`src/rtl/ecc_pkg.sv`:
```
`default_nettype none
// ============================================================================
// Module      : ecc_pkg
// Description : Shared ECC datapath definitions: default operand width and
//               the IDLE/RUN/DONE state encoding used by the sequencers.
// Revision    : 1.0 - initial release
// ============================================================================
package ecc_pkg;

  localparam int N_DEFAULT = 10;

  localparam logic [1:0] ST_IDLE = 2'd0;
  localparam logic [1:0] ST_RUN  = 2'd1;
  localparam logic [1:0] ST_DONE = 2'd2;

  typedef enum logic [1:0] {
    S_IDLE = ST_IDLE,
    S_RUN  = ST_RUN,
    S_DONE = ST_DONE
  } state_t;

endpackage
`default_nettype wire

```
`src/rtl/modular_inversion_if.sv`:
```
`default_nettype none
// ============================================================================
// Module      : modular_inversion_if
// Description : Request/result bundle of the modular inverter. The master
//               side supplies modulus, operand and start; the slave side
//               returns busy, the inverse and the completion flags.
// Revision    : 1.0 - initial release
// ============================================================================
interface modular_inversion_if
  import ecc_pkg::*;
#(
  parameter int N = N_DEFAULT
) ();

  logic [N-1:0] p;
  logic [N-1:0] a;
  logic         start;
  logic         busy;
  logic [N-1:0] result;
  logic         result_ready;
  logic         no_inverse;

  modport master (
    output p, a, start,
    input  busy, result, result_ready, no_inverse
  );

  modport slave (
    input  p, a, start,
    output busy, result, result_ready, no_inverse
  );

endinterface
`default_nettype wire

```
`src/rtl/mod_half.sv`:
```
`default_nettype none
// ============================================================================
// Module      : mod_half
// Description : Modular halving x/2 mod p for odd p and x < p. An odd x has
//               p added first so the sum is even; the sum needs one extra bit.
// Revision    : 1.0 - initial release
// ============================================================================
module mod_half #(
  parameter int N = 10
) (
  input  wire [N-1:0] x,
  input  wire [N-1:0] p,
  output logic [N-1:0] h
);

  logic [N:0] sum;

  // Make the value even (adding p keeps the residue), then shift
  always_comb begin
    sum = {1'b0, x} + (x[0] ? {1'b0, p} : {(N+1){1'b0}});
    h   = N'(sum >> 1);
  end

endmodule
`default_nettype wire

```
`src/rtl/modular_inversion.sv`:
```
`default_nettype none
// ============================================================================
// Module      : modular_inversion
// Description : Binary extended Euclid inverter, a^-1 mod p, one reduction
//               step per clock. Invariants x1*a = u and x2*a = v (mod p)
//               hold throughout, so u == 1 or v == 1 yields the inverse.
// Revision    : 1.0 - initial release
// ============================================================================
module modular_inversion
  import ecc_pkg::*;
#(
  parameter int N = N_DEFAULT
) (
  input wire                 clk,
  input wire                 reset,
  modular_inversion_if.slave bus
);

  state_t       state_q, state_d;
  logic [N-1:0] u_q, u_d;
  logic [N-1:0] v_q, v_d;
  logic [N-1:0] x1_q, x1_d;
  logic [N-1:0] x2_q, x2_d;
  logic [N-1:0] pr_q, pr_d;
  logic [N-1:0] result_q, result_d;
  logic         ready_q, ready_d;
  logic         no_inv_q, no_inv_d;

  logic [N-1:0] x1_half;
  logic [N-1:0] x2_half;

  logic         u_ge_v;
  logic [N-1:0] sub_big, sub_small, sub_diff;
  logic [N-1:0] xa, xb, x_mod;
  logic [N:0]   xd;

  mod_half #(.N(N)) u_half_x1 (.x(x1_q), .p(pr_q), .h(x1_half));
  mod_half #(.N(N)) u_half_x2 (.x(x2_q), .p(pr_q), .h(x2_half));

  // One shared subtractor: operands swapped so the larger of u/v is reduced
  always_comb begin
    u_ge_v    = (u_q >= v_q);
    sub_big   = u_ge_v ? u_q  : v_q;
    sub_small = u_ge_v ? v_q  : u_q;
    xa        = u_ge_v ? x1_q : x2_q;
    xb        = u_ge_v ? x2_q : x1_q;
    sub_diff  = sub_big - sub_small;
    xd        = {1'b0, xa} - {1'b0, xb};
    // A borrow means xa < xb; adding pr wraps back into [0, pr-1]
    x_mod     = xd[N] ? (xd[N-1:0] + pr_q) : xd[N-1:0];
  end

  // Next-state and datapath update, one reduction per RUN cycle
  always_comb begin
    state_d  = state_q;
    u_d      = u_q;
    v_d      = v_q;
    x1_d     = x1_q;
    x2_d     = x2_q;
    pr_d     = pr_q;
    result_d = result_q;
    ready_d  = ready_q;
    no_inv_d = no_inv_q;
    case (state_q)
      S_IDLE, S_DONE: begin
        if (bus.start) begin
          u_d      = bus.a;
          v_d      = bus.p;
          x1_d     = N'(1);
          x2_d     = '0;
          pr_d     = bus.p;
          result_d = '0;
          ready_d  = 1'b0;
          no_inv_d = 1'b0;
          state_d  = S_RUN;
        end
      end
      S_RUN: begin
        if (u_q == '0) begin
          no_inv_d = 1'b1;
          state_d  = S_DONE;
        end else if (u_q == N'(1)) begin
          result_d = x1_q;
          ready_d  = 1'b1;
          state_d  = S_DONE;
        end else if (v_q == N'(1)) begin
          result_d = x2_q;
          ready_d  = 1'b1;
          state_d  = S_DONE;
        end else if (!u_q[0]) begin
          u_d  = u_q >> 1;
          x1_d = x1_half;
        end else if (!v_q[0]) begin
          v_d  = v_q >> 1;
          x2_d = x2_half;
        end else if (u_ge_v) begin
          u_d  = sub_diff;
          x1_d = x_mod;
        end else begin
          v_d  = sub_diff;
          x2_d = x_mod;
        end
      end
      default: state_d = S_IDLE;
    endcase
  end

  // State and datapath registers with synchronous active-low clear
  always_ff @(posedge clk) begin
    if (!reset) begin
      state_q  <= S_IDLE;
      u_q      <= '0;
      v_q      <= '0;
      x1_q     <= '0;
      x2_q     <= '0;
      pr_q     <= '0;
      result_q <= '0;
      ready_q  <= 1'b0;
      no_inv_q <= 1'b0;
    end else begin
      state_q  <= state_d;
      u_q      <= u_d;
      v_q      <= v_d;
      x1_q     <= x1_d;
      x2_q     <= x2_d;
      pr_q     <= pr_d;
      result_q <= result_d;
      ready_q  <= ready_d;
      no_inv_q <= no_inv_d;
    end
  end

  assign bus.busy         = (state_q == S_RUN);
  assign bus.result       = result_q;
  assign bus.result_ready = ready_q;
  assign bus.no_inverse   = no_inv_q;

endmodule
`default_nettype wire

```
`src/flat_wrapper.sv`:
```
// flat-port wrapper written by rule: the top's interface ports become plain ports
module modular_inversion_flat import ecc_pkg::*;
#(
  parameter int N = N_DEFAULT
)
  (clk, reset, bus_p, bus_a, bus_start, bus_busy, bus_result, bus_result_ready, bus_no_inverse);
  modular_inversion_if #(.N(N)) bus_i ();
  input wire clk;
  input wire reset;
  input wire logic [$bits(bus_i.p)-1:0] bus_p;
  input wire logic [$bits(bus_i.a)-1:0] bus_a;
  input wire logic [$bits(bus_i.start)-1:0] bus_start;
  output wire logic [$bits(bus_i.busy)-1:0] bus_busy;
  output wire logic [$bits(bus_i.result)-1:0] bus_result;
  output wire logic [$bits(bus_i.result_ready)-1:0] bus_result_ready;
  output wire logic [$bits(bus_i.no_inverse)-1:0] bus_no_inverse;
  assign bus_i.p = bus_p;
  assign bus_i.a = bus_a;
  assign bus_i.start = bus_start;
  assign bus_busy = bus_i.busy;
  assign bus_result = bus_i.result;
  assign bus_result_ready = bus_i.result_ready;
  assign bus_no_inverse = bus_i.no_inverse;
  modular_inversion #(.N(N)) u_core (.clk(clk), .reset(reset), .bus(bus_i));
endmodule
```
`config.mk`:
```
export PLATFORM = asap7
export DESIGN_NAME = modular_inversion_flat
export DESIGN_NICKNAME = d
export VERILOG_FILES = /design/src/rtl/ecc_pkg.sv /design/src/rtl/modular_inversion_if.sv /design/src/rtl/mod_half.sv /design/src/rtl/modular_inversion.sv /design/src/flat_wrapper.sv
export SDC_FILE = /design/constraint.sdc
export NUM_CORES = 1
export LEC_CHECK = 0
export BUFFER_PORTS_ARGS = -buffer_cell BUFx2_ASAP7_75t_R
export CAP_MARGIN = 5
export CORE_ASPECT_RATIO = 0.9
export CORE_MARGIN = 1.2
export CORE_UTILIZATION = 68
export CORNER = BC
export DETAILED_ROUTE_END_ITERATION = 7
export PLACE_DENSITY = 0.89
export SLEW_MARGIN = 20
export SYNTH_ARGS = -nofsm -noshare
export SYNTH_HDL_FRONTEND = slang
export SYNTH_SLANG_ARGS = --single-unit
```
`constraint.sdc`:
```
# times in ps, capacitances in fF
create_clock -name clk -period 1512 [get_ports clk]
set_input_delay 302.4 -clock clk [delete_from_list [all_inputs] [get_ports clk]]
set_output_delay 302.4 -clock clk [all_outputs]
set_load 0.5 [all_outputs]
```
==> results of run 1 <==
-- path summary, 6_finish.rpt --
| kind | start | end | slack [ps] | cells past startpoint |
|---|---|---|---|---|
| worst max register to register | u_core.v_q[0] | u_core.x2_q[9] | 824 | 21 |
| worst max-delay path | u_core.v_q[0] | u_core.x2_q[9] | 824 | 21 |
| worst min register to register | u_core.bus.result[8] | u_core.bus.result[8] | 48 | 2 |
| worst min-delay path | u_core.bus.result[8] | u_core.bus.result[8] | 48 | 2 |
-- report_power, final --
part	switching, uW	internal [uW]
sequential	24.2	78.3
clock	24.4	35.8
combinational	191	190
-- synth_stat cells (all sizes together) (9+ instances only) --
cell / n
OA21: 45
DFFHQN: 64
AO21: 65
NOR2: 23
INV: 82
NAND2: 71
XNOR2: 51
OR2: 29
AND4: 14
FA: 10
AO221: 16
OA211: 52
MAJ: 29
AND2: 70
XOR2: 9
OR3: 21
AOI21: 15
OAI22: 13
AND3: 33
BUF: 59
-- cell families after synthesis --
kind of cell,after synthesis
buf+inv,141
fa+ha+maj,39
simple gates,276
compound gates,258
flops,64
xor+xnor,60
-- state kept, by name (all words and copies together), names as in the netlist --
name,cells
u_core.bus.result,10
u_core.pr_q,10
u_core.u_q,10
u_core.v_q,10
u_core.x1_q,10
u_core.x2_q,10
u_core.state_q,2
u_core.bus.no_inverse,1
u_core.bus.result_ready,1
-- area by class of cell --
type	instances	area (sq um)
multi-input cells	633	72.4
repair buffers	38	2.99
well taps	82	2.39
fillers	677	38.3
inverters	82	3.62
clock buffers	15	2.13
flip-flops and latches	64	18.7
-- metal layers --
| metal | vias up | global-route usage (%) | share of wire, % |
|---|---|---|---|
| M6 | 0 | 0 | 0.18 |
| M4 | 46 | 3.42 | 16 |
| M2 | 4254 | 30.7 | 35 |
| M7 | - | 0 | 0 |
| M1 | 2893 | - | - |
| M3 | 716 | 25.0 | 48 |
| M5 | 4 | 1.52 | 1.6 |
-- through the flow --
| stage | total power [uW] | instances | utilization, % |
|---|---|---|---|
| final | 544 | 914 | 72.7 |
| after global routing | 558 | 914 | 72.7 |
| after CTS | 539 | 911 | 72.4 |
| after detailed placement | 481 | 896 | 70.9 |
| after global placement | 475 | 896 | 70.9 |
| after floorplan | 456 | 838 | - |
-- cells in the final DEF (no fill, tap or decap), types with 3 or more instances in the layout --
master                instances
INVx1_ASAP7_75t_R            81
AND2x2_ASAP7_75t_R           70
NAND2x1_ASAP7_75t_R          69
AO21x1_ASAP7_75t_R           65
DFFHQNx1_ASAP7_75t_R         64
OA211x2_ASAP7_75t_R          52
XNOR2x2_ASAP7_75t_R          48
OA21x2_ASAP7_75t_R           45
BUFx2_ASAP7_75t_R            36
AND3x1_ASAP7_75t_R           33
OR2x2_ASAP7_75t_R            29
MAJx2_ASAP7_75t_R            29
NOR2x1_ASAP7_75t_R           23
OR3x1_ASAP7_75t_R            21
AOI21x1_ASAP7_75t_R          15
AO221x1_ASAP7_75t_R          14
OAI22x1_ASAP7_75t_R          13
AND4x1_ASAP7_75t_R           11
FAx1_ASAP7_75t_R             10
XOR2x2_ASAP7_75t_R            9
BUFx4_ASAP7_75t_R             9
OAI21x1_ASAP7_75t_R           8
OA31x2_ASAP7_75t_R            8
AO222x2_ASAP7_75t_R           8
AOI211x1_ASAP7_75t_R          6
AO32x1_ASAP7_75t_R            4
OR4x1_ASAP7_75t_R             4
XNOR2x1_ASAP7_75t_R           3
AO211x2_ASAP7_75t_R           3
AO22x1_ASAP7_75t_R            3
AND4x2_ASAP7_75t_R            3
AOI22x1_ASAP7_75t_R           3
NOR3x2_ASAP7_75t_R            3
BUFx6f_ASAP7_75t_R            3
-- worst reg2reg max path: cells and delay by family (launching register included) --
kind                     cells  stage delay [ps]
AND/OR/NAND/NOR             10              259
AO/OA/AOI/OAI                8              259
flip-flops                   1              112
buffers and inverters        2               32
adder cells (fa/ha/maj)      1               27
==> run summary, run 1 <==
* 2 — deepest clock path buffer count
* 0 — post-detailed-route DRC marker count
* 99.6 sq um — post-synthesis instance area
* 0% — proportion of register bits with asynchronous set or reset after synthesis
* 64 — count of state elements after synthesis
* 0 — count of final hold-check violations
* 0 ps — summed negative setup slack over all endpoints
* reg2reg — Hold WC Path Type
* 3.08 ps — Post-Route Skew
* 0 — diode count
* 0 — Max Cap Violations
* 5330 nW/um^2 — total power divided by cell area
* 0 — remaining number of nets flagged by the antenna check after routing
* AND2x2_ASAP7_75t_R — most frequent cell on the critical path
* 63 — pin count of the biggest net entering global routing
* 688 ps — crit path time final
* BUFx4_ASAP7_75t_R — buffer cell driving the clock tree root
* 1680 um — final HPWL from detailed placement
* 102 sq um — Design Area, Final
* 871 — number of nets produced by synthesis
* 99.6 sq um — Placed Instance Area
* 2.61% — Area growth syn-to-layout
* 31.2% — share of the synthesized area in compound gates (AO/OA/AOI/OAI)
* 0 — Hold Buf Count CTS
* 12.5% — combined global-route utilization of all metal layers
* 0.595 — routability congestion estimate
* 29 — crit-path max FO
* 0 — post-cts resize count
* DFFHQNx1_ASAP7_75t_R (19%), XNOR2x2_ASAP7_75t_R (7.7%), AND2x2_ASAP7_75t_R (6.1%) — cell types occupying the most area after synthesis
* 25.9% — basic-gate share of the synthesized area counting and, or, nand and nor cells
* 0 — Congestion Overflow GR
* 734 ps — crit path DAT
* 1080 um — routed wire length on M3
* false — RSZ-0062 raised after global routing
* DFFHQNx1_ASAP7_75t_R — leading register cell type out of synthesis
* 193 ps — pin slew with the least headroom to its limit
* 15.2 um — die boundary width
* 210 sq um — Total Die Area
* 36 — Top Ports
* 0.0704 uW — Lkg Pwr
* 6890 — vias in the first global route
* 0 — postcts setup bufs
* 841 ps — post-place setup slack
* 0.00213 V — Peak VDD IR
* 2250 um — drt total wl
* 3 — CTS HTree Levels
* 0 — final setup violation count
* 17 ps — clock transition at the registers of the reported paths
* reg2reg — class of the most critical setup path
* 48.2 ps — Min Hold Slack
* DFFHQNx1_ASAP7_75t_R — most area-hungry cell type in the Yosys netlist
* 9 — number of CTS-inserted buffers
* 44.8% — fraction of final layout cells sized beyond drive strength 1
* 70.9% — initial standard-cell utilization of the core
* 4 — Detailed Routing Iterations Pass 1
* register — critical path startpoint category
* 0 — max-slew violation total from the final report
* 1.45 GHz — max frequency
* 861 — nets@finish
* 2 — buffers plus inverters on the worst setup path
* 35 — IO Port Bufs
* 140 sq um — area of the core
* 7913 — vias after detailed routing
* 0.119 sq um — average cell area after synthesis
* DFFHQNx1_ASAP7_75t_R — Crit-path slowest cell
* 1 — number of synthesis warnings
* 47 ps — Clock Latency Late Sink
* 9.71% — xor and xnor fraction of the mapped netlist area
* 352 um — routed length on M4
* 41 — placement row count
* 18.7% — fraction of post-synthesis cell area in the top cell type by area
* 2.46 um — drt wl/cell
* 779 um — DRT M2 WL
* 824 ps — worst setup slack after layout
* 50 — post-synthesis cell type count
* done — CTS tree
* 1558 ps — critical path data required time
* 64 — number of sinks on the clock net
* 5.87% — adder and majority gate portion of the synthesized area
* 177 — iteration-0 DRC count of the detailed router
* AO211x2 > AND4x1 > OAI21x1 > NAND2x2 > AOI21x1 > AND2x2 > AND2x2 > INVx1 > FAx1 > INVx1 > NAND2x1 > AO22x1 > OAI21x1 > NOR3x2 > OA21x2 > OR5x1 > AND2x2 > AO221x2 > AND4x2 > OR4x1 > AO33x2 — cell-by-cell listing of the critical path
* 39.7% — worst slew margin relative to its limit
* finished clean — outcome
* 45.5% — part of the cycle the worst path needs
* 18.7% — part of the Yosys area used for sequential elements
* 8.66 — Vias per Instance
* 13.9 um — height of the die
* 838 — Gate Count Post-Synth
* 112 ps — delay of the slowest critical-path stage
* 3440 um — first-pass GRT wire length
* register — CP Capture Type
* compound AO/OA/AOI/OAI gates — main combinational cell family by area after synthesis
* simple AND/OR/NAND/NOR gates — CP top delay family
No activity file was read; power rests on OpenSTA's default activity.
==> run 2: changes to the inputs <==
--- a/config.mk
+++ b/config.mk
@@ -5,14 +5,15 @@
 export SDC_FILE = /design/constraint.sdc
 export NUM_CORES = 1
 export LEC_CHECK = 0
+export ABC_AREA = 1
 export BUFFER_PORTS_ARGS = -buffer_cell BUFx2_ASAP7_75t_R
 export CAP_MARGIN = 5
 export CORE_ASPECT_RATIO = 0.9
 export CORE_MARGIN = 1.2
-export CORE_UTILIZATION = 68
+export CORE_UTILIZATION = 63
 export CORNER = BC
 export DETAILED_ROUTE_END_ITERATION = 7
-export PLACE_DENSITY = 0.89
+export PLACE_DENSITY = 0.83
 export SLEW_MARGIN = 20
 export SYNTH_ARGS = -nofsm -noshare
 export SYNTH_HDL_FRONTEND = slang
==> constraint.sdc (replaced) <==
# times in ps, capacitances in fF
create_clock -name clk -period 640 [get_ports clk]
set_input_delay 128 -clock clk [delete_from_list [all_inputs] [get_ports clk]]
set_output_delay 128 -clock clk [all_outputs]
set_load 0.5 [all_outputs]
==> run summary, run 2 <==
* 897 — # fillers
* 0 — post-detailed-route DRC marker count
* DFFHQNx1_ASAP7_75t_R — leading register cell type out of synthesis
* 1820 um — final HPWL from detailed placement
* finished clean — outcome
* 1 — number of synthesis warnings
* 2 — deepest clock path buffer count
* u_core.bus.result_ready — source of the worst hold timing path
* 102 sq um — post-synthesis instance area
* 7.85 — Vias per Instance
* 9 — number of CTS-inserted buffers
* 0 — max-slew violation total from the final report
* 49 ps — Clock Latency Late Sink
* 155 ps — Register-to-Register Setup Slack
* u_core.x2_q[9] — Reg-to-Reg End
* 0.00418 V — Peak VDD IR
* 520 ps — crit path DAT
* 4 — Detailed Routing Iterations Pass 1
* 64.4% — initial standard-cell utilization of the core
* 0 — postcts setup bufs
* 230 sq um — Total Die Area
* 27.9% — fraction of final layout cells sized beyond drive strength 1
* 19 — crit-path max FO
* 3.43% — Area growth syn-to-layout
* 35 — IO Port Bufs
* u_core.v_q[0] — Reg-to-Reg Start
* u_core.bus.result_ready — Worst Hold Path EP
* 75.8% — part of the cycle the worst path needs
* 155 ps — pin slew with the least headroom to its limit
* 18.2% — fraction of post-synthesis cell area in the top cell type by area
* 36 — Top Ports
* 40 — post-synthesis cell type count
* 924 — Gate Count Post-Synth
* 18.2% — part of the Yosys area used for sequential elements
* 3600 um — first-pass GRT wire length
* 8016 — vias after detailed routing
* DFFHQNx1_ASAP7_75t_R (18%), OA21x2_ASAP7_75t_R (9.3%), NOR2x1_ASAP7_75t_R (8.5%) — cell types occupying the most area after synthesis
* 18 ps — clock transition at the registers of the reported paths
* 159 sq um — area of the core
* AOI21x1_ASAP7_75t_R — most frequent cell on the critical path
* 3 — CTS HTree Levels
* 14000 nW/um^2 — total power divided by cell area
* 0 — Max Cap Violations
* done — CTS tree
* BUFx4_ASAP7_75t_R — buffer cell driving the clock tree root
* INVx1_ASAP7_75t_R — top-count cell post-synth
* 0 ps — summed negative setup slack over all endpoints
* 0% — proportion of register bits with asynchronous set or reset after synthesis
* INVx1_ASAP7_75t_R — commonest non-fill, non-tap cell in the layout
* 961 — nets@finish
* false — RSZ-0062 raised after global routing
* 12.4% — combined global-route utilization of all metal layers
* 51.7% — worst slew margin relative to its limit
* DFFHQNx1_ASAP7_75t_R — most area-hungry cell type in the Yosys netlist
* 48 — pin count of the biggest net entering global routing
* 44 — placement row count
* 0 — remaining number of nets flagged by the antenna check after routing
* 2.06 GHz — max frequency
* 1480 uW — Final Total Pwr
* 675 ps — critical path data required time
* 69 ps — delay of the slowest critical-path stage
* register — CP Capture Type
* 957 — number of nets produced by synthesis
* 0 — Hold Buf Count CTS
* 64 — count of state elements after synthesis
* 0.629 — routability congestion estimate
* 2 — worst hold stages
* 0 — final setup violation count
* INVx1_ASAP7_75t_R (132), NOR2x1_ASAP7_75t_R (100), OA21x2_ASAP7_75t_R (93), NAND2x1_ASAP7_75t_R (78), AO21x1_ASAP7_75t_R (76) — top cells by count, synth
* 3.58 ps — Post-Route Skew
* reg2reg — Hold WC Path Type
* 0.0673 uW — Lkg Pwr
* DFFHQNx1_ASAP7_75t_R — Crit-path slowest cell
* 21 — worst-case reg-to-reg path depth
* 2.29 um — drt wl/cell
* 6998 — vias in the first global route
* 15.8 um — die boundary width
* 0.111 sq um — average cell area after synthesis
* 485 ps — crit path time final
* register — critical path startpoint category
* 0 — post-cts resize count
* 2340 um — drt total wl
* 0 — count of final hold-check violations
* INVx1_ASAP7_75t_R (132), NOR2x1_ASAP7_75t_R (100), OA21x2_ASAP7_75t_R (93) — highest-count cells in the layout ignoring fill and taps
* 206 — iteration-0 DRC count of the detailed router
* 0 — diode count
* 14.5 um — height of the die
* 64 — number of sinks on the clock net
* INVx1 > NAND2x1 > AOI21x1 > NOR2x1 > NAND3x1 > NAND2x2 > NOR2x2 > NOR2x2 > NOR2x1 > XOR2x2 > INVx1 > FAx1 > INVx1 > NOR3x1 > AOI21x1 > OAI21x1 > AOI21x1 > XOR2x1 > AOI21x1 > OAI21x1 > AOI21x1 — cell-by-cell listing of the critical path
* reg2reg — class of the most critical setup path
* 0 — Congestion Overflow GR
==> run 2: final cells by class <==
class,instances,area [sq um],share of cell area (%)
Multi-Input combinational cell,676,73.6,69.5
Sequential cell,64,18.7,17.6
Inverter,140,6.27,5.92
Timing Repair Buffer,37,2.73,2.57
Tap cell,88,2.57,2.42
Clock buffer,12,1.71,1.61
Clock inverter,4,0.379,0.358
==> run 2: logic make-up after synthesis <==
kind of cell | synth area share (%)
AOI/OAI and AO/OA | 33.8
adders and majority gates | 2.51
buffers and inverters | 9.90
xor gates and xnor gates | 7.12
and+or+nand+nor | 28.4
DFF | 18.2
==> run 2: metrics by stage <==
stage | std cells | worst slack [ps] | hold slack [ps] | utilization (%) | instance area (sq um)
after CTS | 1021 | 165 | 53.9 | 66.6 | 106
after floorplan | 924 | 263 | 47.9 | - | 102
after global placement | 1005 | 171 | 53.0 | 65.3 | 104
final | 1021 | 155 | 53.6 | 66.6 | 106
after global routing | 1021 | 145 | 54.5 | 66.6 | 106
after detailed placement | 1005 | 169 | 53.1 | 65.3 | 104
==> run 2: worst max-delay path by stage <==
| stage | depth (start not counted) | slack [ps] | from | end |
|---|---|---|---|---|
| 3_5_place_dp | 19 | 169 | u_core.v_q[0] | u_core.x1_q[6] |
| 4_1_cts | 21 | 165 | u_core.v_q[0] | u_core.x2_q[9] |
| 2_1_floorplan | 21 | 263 | u_core.v_q[6] | u_core.x1_q[9] |
| 5_1_grt | 21 | 145 | u_core.v_q[0] | u_core.x2_q[9] |
| 6_report | 21 | 155 | u_core.v_q[0] | u_core.x2_q[9] |
| 3_3_place_gp | 19 | 171 | u_core.v_q[0] | u_core.x1_q[6] |
==> run 2: worst max-delay path, delay by kind of cell, from the launching register on <==
kind	cells	cell delay (ps)
adders and majority gates	1	18
and+or+nand+nor	8	154
xor gates and xnor gates	2	48
AOI/OAI and AO/OA	7	84
buffers and inverters	3	78
DFF	1	69
==> run 2: metal layers <==
metal / share of wire, % / wire [um] / GRT usage, %
M7: 0 / 0 / 0
M6: 0.043 / 1 / 0
M5: 2.0 / 46 / 2.09
M4: 15 / 353 / 3.92
M3: 47 / 1100 / 23.7
M2: 36 / 841 / 30.3
==> run 2: power breakdown <==
group / switching (uW) / internal (uW)
Sequential: 38.9 / 182
Clock: 66.4 / 73.0
Combinational: 702 / 420
==> run 3: changes to the inputs <==
==> constraint.sdc (replaced) <==
# times in ps, capacitances in fF
create_clock -name clk -period 460 [get_ports clk]
set_input_delay 92 -clock clk [delete_from_list [all_inputs] [get_ports clk]]
set_output_delay 92 -clock clk [all_outputs]
set_load 0.5 [all_outputs]
==> run summary, run 3 (synthesis results as in run 2) <==
* finished clean — outcome
* 1120 uW — Psw
* 2 — deepest clock path buffer count
* 497 ps — critical path data required time
* u_core.u_q[1] — Reg-to-Reg Start
* 7941 — vias after detailed routing
* 0.00633 V — Peak VDD IR
* 2300 um — drt total wl
* reg2reg — class of the most critical setup path
* 50 ps — Clock Latency Late Sink
* 0.624 — routability congestion estimate
* 956 uW — Internal Dissipation
* false — RSZ-0062 raised after global routing
* 14.5 um — height of the die
* 428 ps — crit path time final
* 52.3% — worst slew margin relative to its limit
* 2.23 um — drt wl/cell
* 159 sq um — area of the core
* register — CP Capture Type
* 75.4% — logic gate share of total power
* reg2reg — Hold WC Path Type
* 7025 — vias in the first global route
* 230 sq um — Total Die Area
* 48 — pin count of the biggest net entering global routing
* 0 — remaining number of nets flagged by the antenna check after routing
* 0 — Max Cap Violations
* 19300 nW/um^2 — total power divided by cell area
* 9 — number of CTS-inserted buffers
* 0 — count of final hold-check violations
* done — CTS tree
* BUFx4_ASAP7_75t_R — buffer cell driving the clock tree root
* 466 ps — crit path DAT
* 0 ps — summed negative setup slack over all endpoints
* 54.0% — switching power as a share of total power
* 3 — CTS HTree Levels
* 64.4% — initial standard-cell utilization of the core
* 0 — Hold Buf Count CTS
* 0 — postcts setup bufs
* 2080 uW — Final Total Pwr
* 0 — diode count
* 10.0% — Clock Power Share
* u_core.u_q[1] — first element of the critical path
* 44 — placement row count
* 0 — final setup violation count
* 31.5 ps — worst setup slack after layout
* 1800 um — final HPWL from detailed placement
* 64 — number of sinks on the clock net
* 12.2% — combined global-route utilization of all metal layers
* 7.69 — Vias per Instance
* 0.0684 uW — Lkg Pwr
* register — critical path startpoint category
* 155 — iteration-0 DRC count of the detailed router
* 973 — nets@finish
* 36 — Top Ports
* 15.8 um — die boundary width
* 5.04% — Area growth syn-to-layout
* 0 — Congestion Overflow GR
* 2.33 GHz — max frequency
* 4.28 ps — Post-Route Skew
* 35 — IO Port Bufs
* 4 — Detailed Routing Iterations Pass 1
* 93.1% — part of the cycle the worst path needs
* 19 ps — clock transition at the registers of the reported paths
* 877 — # fillers
* 13 — crit-path max FO
* 0 — max-slew violation total from the final report
* u_core.u_q[1] — source of the worst hold timing path
* 39.2 ps — post-place setup slack
* 67.6% — final core utilization
* INVx1_ASAP7_75t_R (132), NOR2x1_ASAP7_75t_R (100), OA21x2_ASAP7_75t_R (93) — highest-count cells in the layout ignoring fill and taps
* 3560 um — first-pass GRT wire length
* 28.8% — fraction of final layout cells sized beyond drive strength 1
* 0 — post-cts resize count
* 152 ps — pin slew with the least headroom to its limit
* 0 — post-detailed-route DRC marker count
* 14.6% — proportion of power drawn by flip-flops and latches
* INVx1_ASAP7_75t_R — commonest non-fill, non-tap cell in the layout
run 3: changes by cell type in the layout (fill, tap and decap cells not counted), sizes merged:
cell	before	now
CKINVDC	0	2
BUF	49	60
INV	144	143
run 3: path summary, 6_finish.rpt:
path,to,slack [ps],depth (start not counted)
worst max-delay path,u_core.x2_q[9],32,21
worst min-delay path,u_core.u_q[1],53,1
worst max register to register,u_core.x2_q[9],32,21
worst min register to register,u_core.u_q[1],53,1
run 3: routing by layer:
layer / up-vias / track usage [%] / wire, um
M1: 3038 / - / -
M2: 4189 / 29.2 / 805
M3: 659 / 23.9 / 1070
M4: 55 / 4.38 / 378
M5: 0 / 1.87 / 41
M6: 0 / 0 / 0
M7: - / 0 / 0
run 3: per-stage QoR:
step                      std cells  instance area [sq um]  hold WS, ps
after floorplan                 924                    102         47.9
after global placement         1017                    105         50.6
after detailed placement       1017                    105         51.7
after CTS                      1033                    108         52.0
after global routing           1033                    108         54.6
final                          1033                    108         53.4
run 3: power by group through the flow:
stage          clock network [uW]  logic (uW)  registers [uW]
3_5_place_dp                    0        1560             310
6_report                      208        1570             303
4_1_cts                       208        1560             303
3_3_place_gp                    0        1540             310
2_1_floorplan                   0        1470             295
5_1_grt                       215        1630             305
run 3: final cells by class:
cell class | instances | area, sq um | area share (%)
clock buffer | 11 | 1.79 | 1.67
tap | 88 | 2.57 | 2.39
multi-input combinational | 676 | 73.6 | 68.4
sequential | 64 | 18.7 | 17.4
clock inverter | 5 | 0.889 | 0.827
timing repair buffer | 49 | 3.78 | 3.51
inverter | 140 | 6.27 | 5.83
run 3: worst max-delay path, cell delays in order, from the launching register on:
cell and delay [ps]:
DFFHQNx1_ASAP7_75t_R 54, INVx1_ASAP7_75t_R 19, NAND2x1_ASAP7_75t_R 21, OAI21x1_ASAP7_75t_R 18
NAND3x2_ASAP7_75t_R 18, NOR2x2_ASAP7_75t_R 12, NOR2x2_ASAP7_75t_R 25, NAND2x1_ASAP7_75t_R 17
NAND2x1_ASAP7_75t_R 16, XOR2x2_ASAP7_75t_R 27, FAx1_ASAP7_75t_R 22, INVx1_ASAP7_75t_R 15
FAx1_ASAP7_75t_R 18, INVx1_ASAP7_75t_R 16, NOR3x1_ASAP7_75t_R 13, AOI21x1_ASAP7_75t_R 12
OAI21x1_ASAP7_75t_R 17, AOI21x1_ASAP7_75t_R 12, XOR2x1_ASAP7_75t_R 19, AOI21x1_ASAP7_75t_R 14
OAI21x1_ASAP7_75t_R 10, AOI21x1_ASAP7_75t_R 10
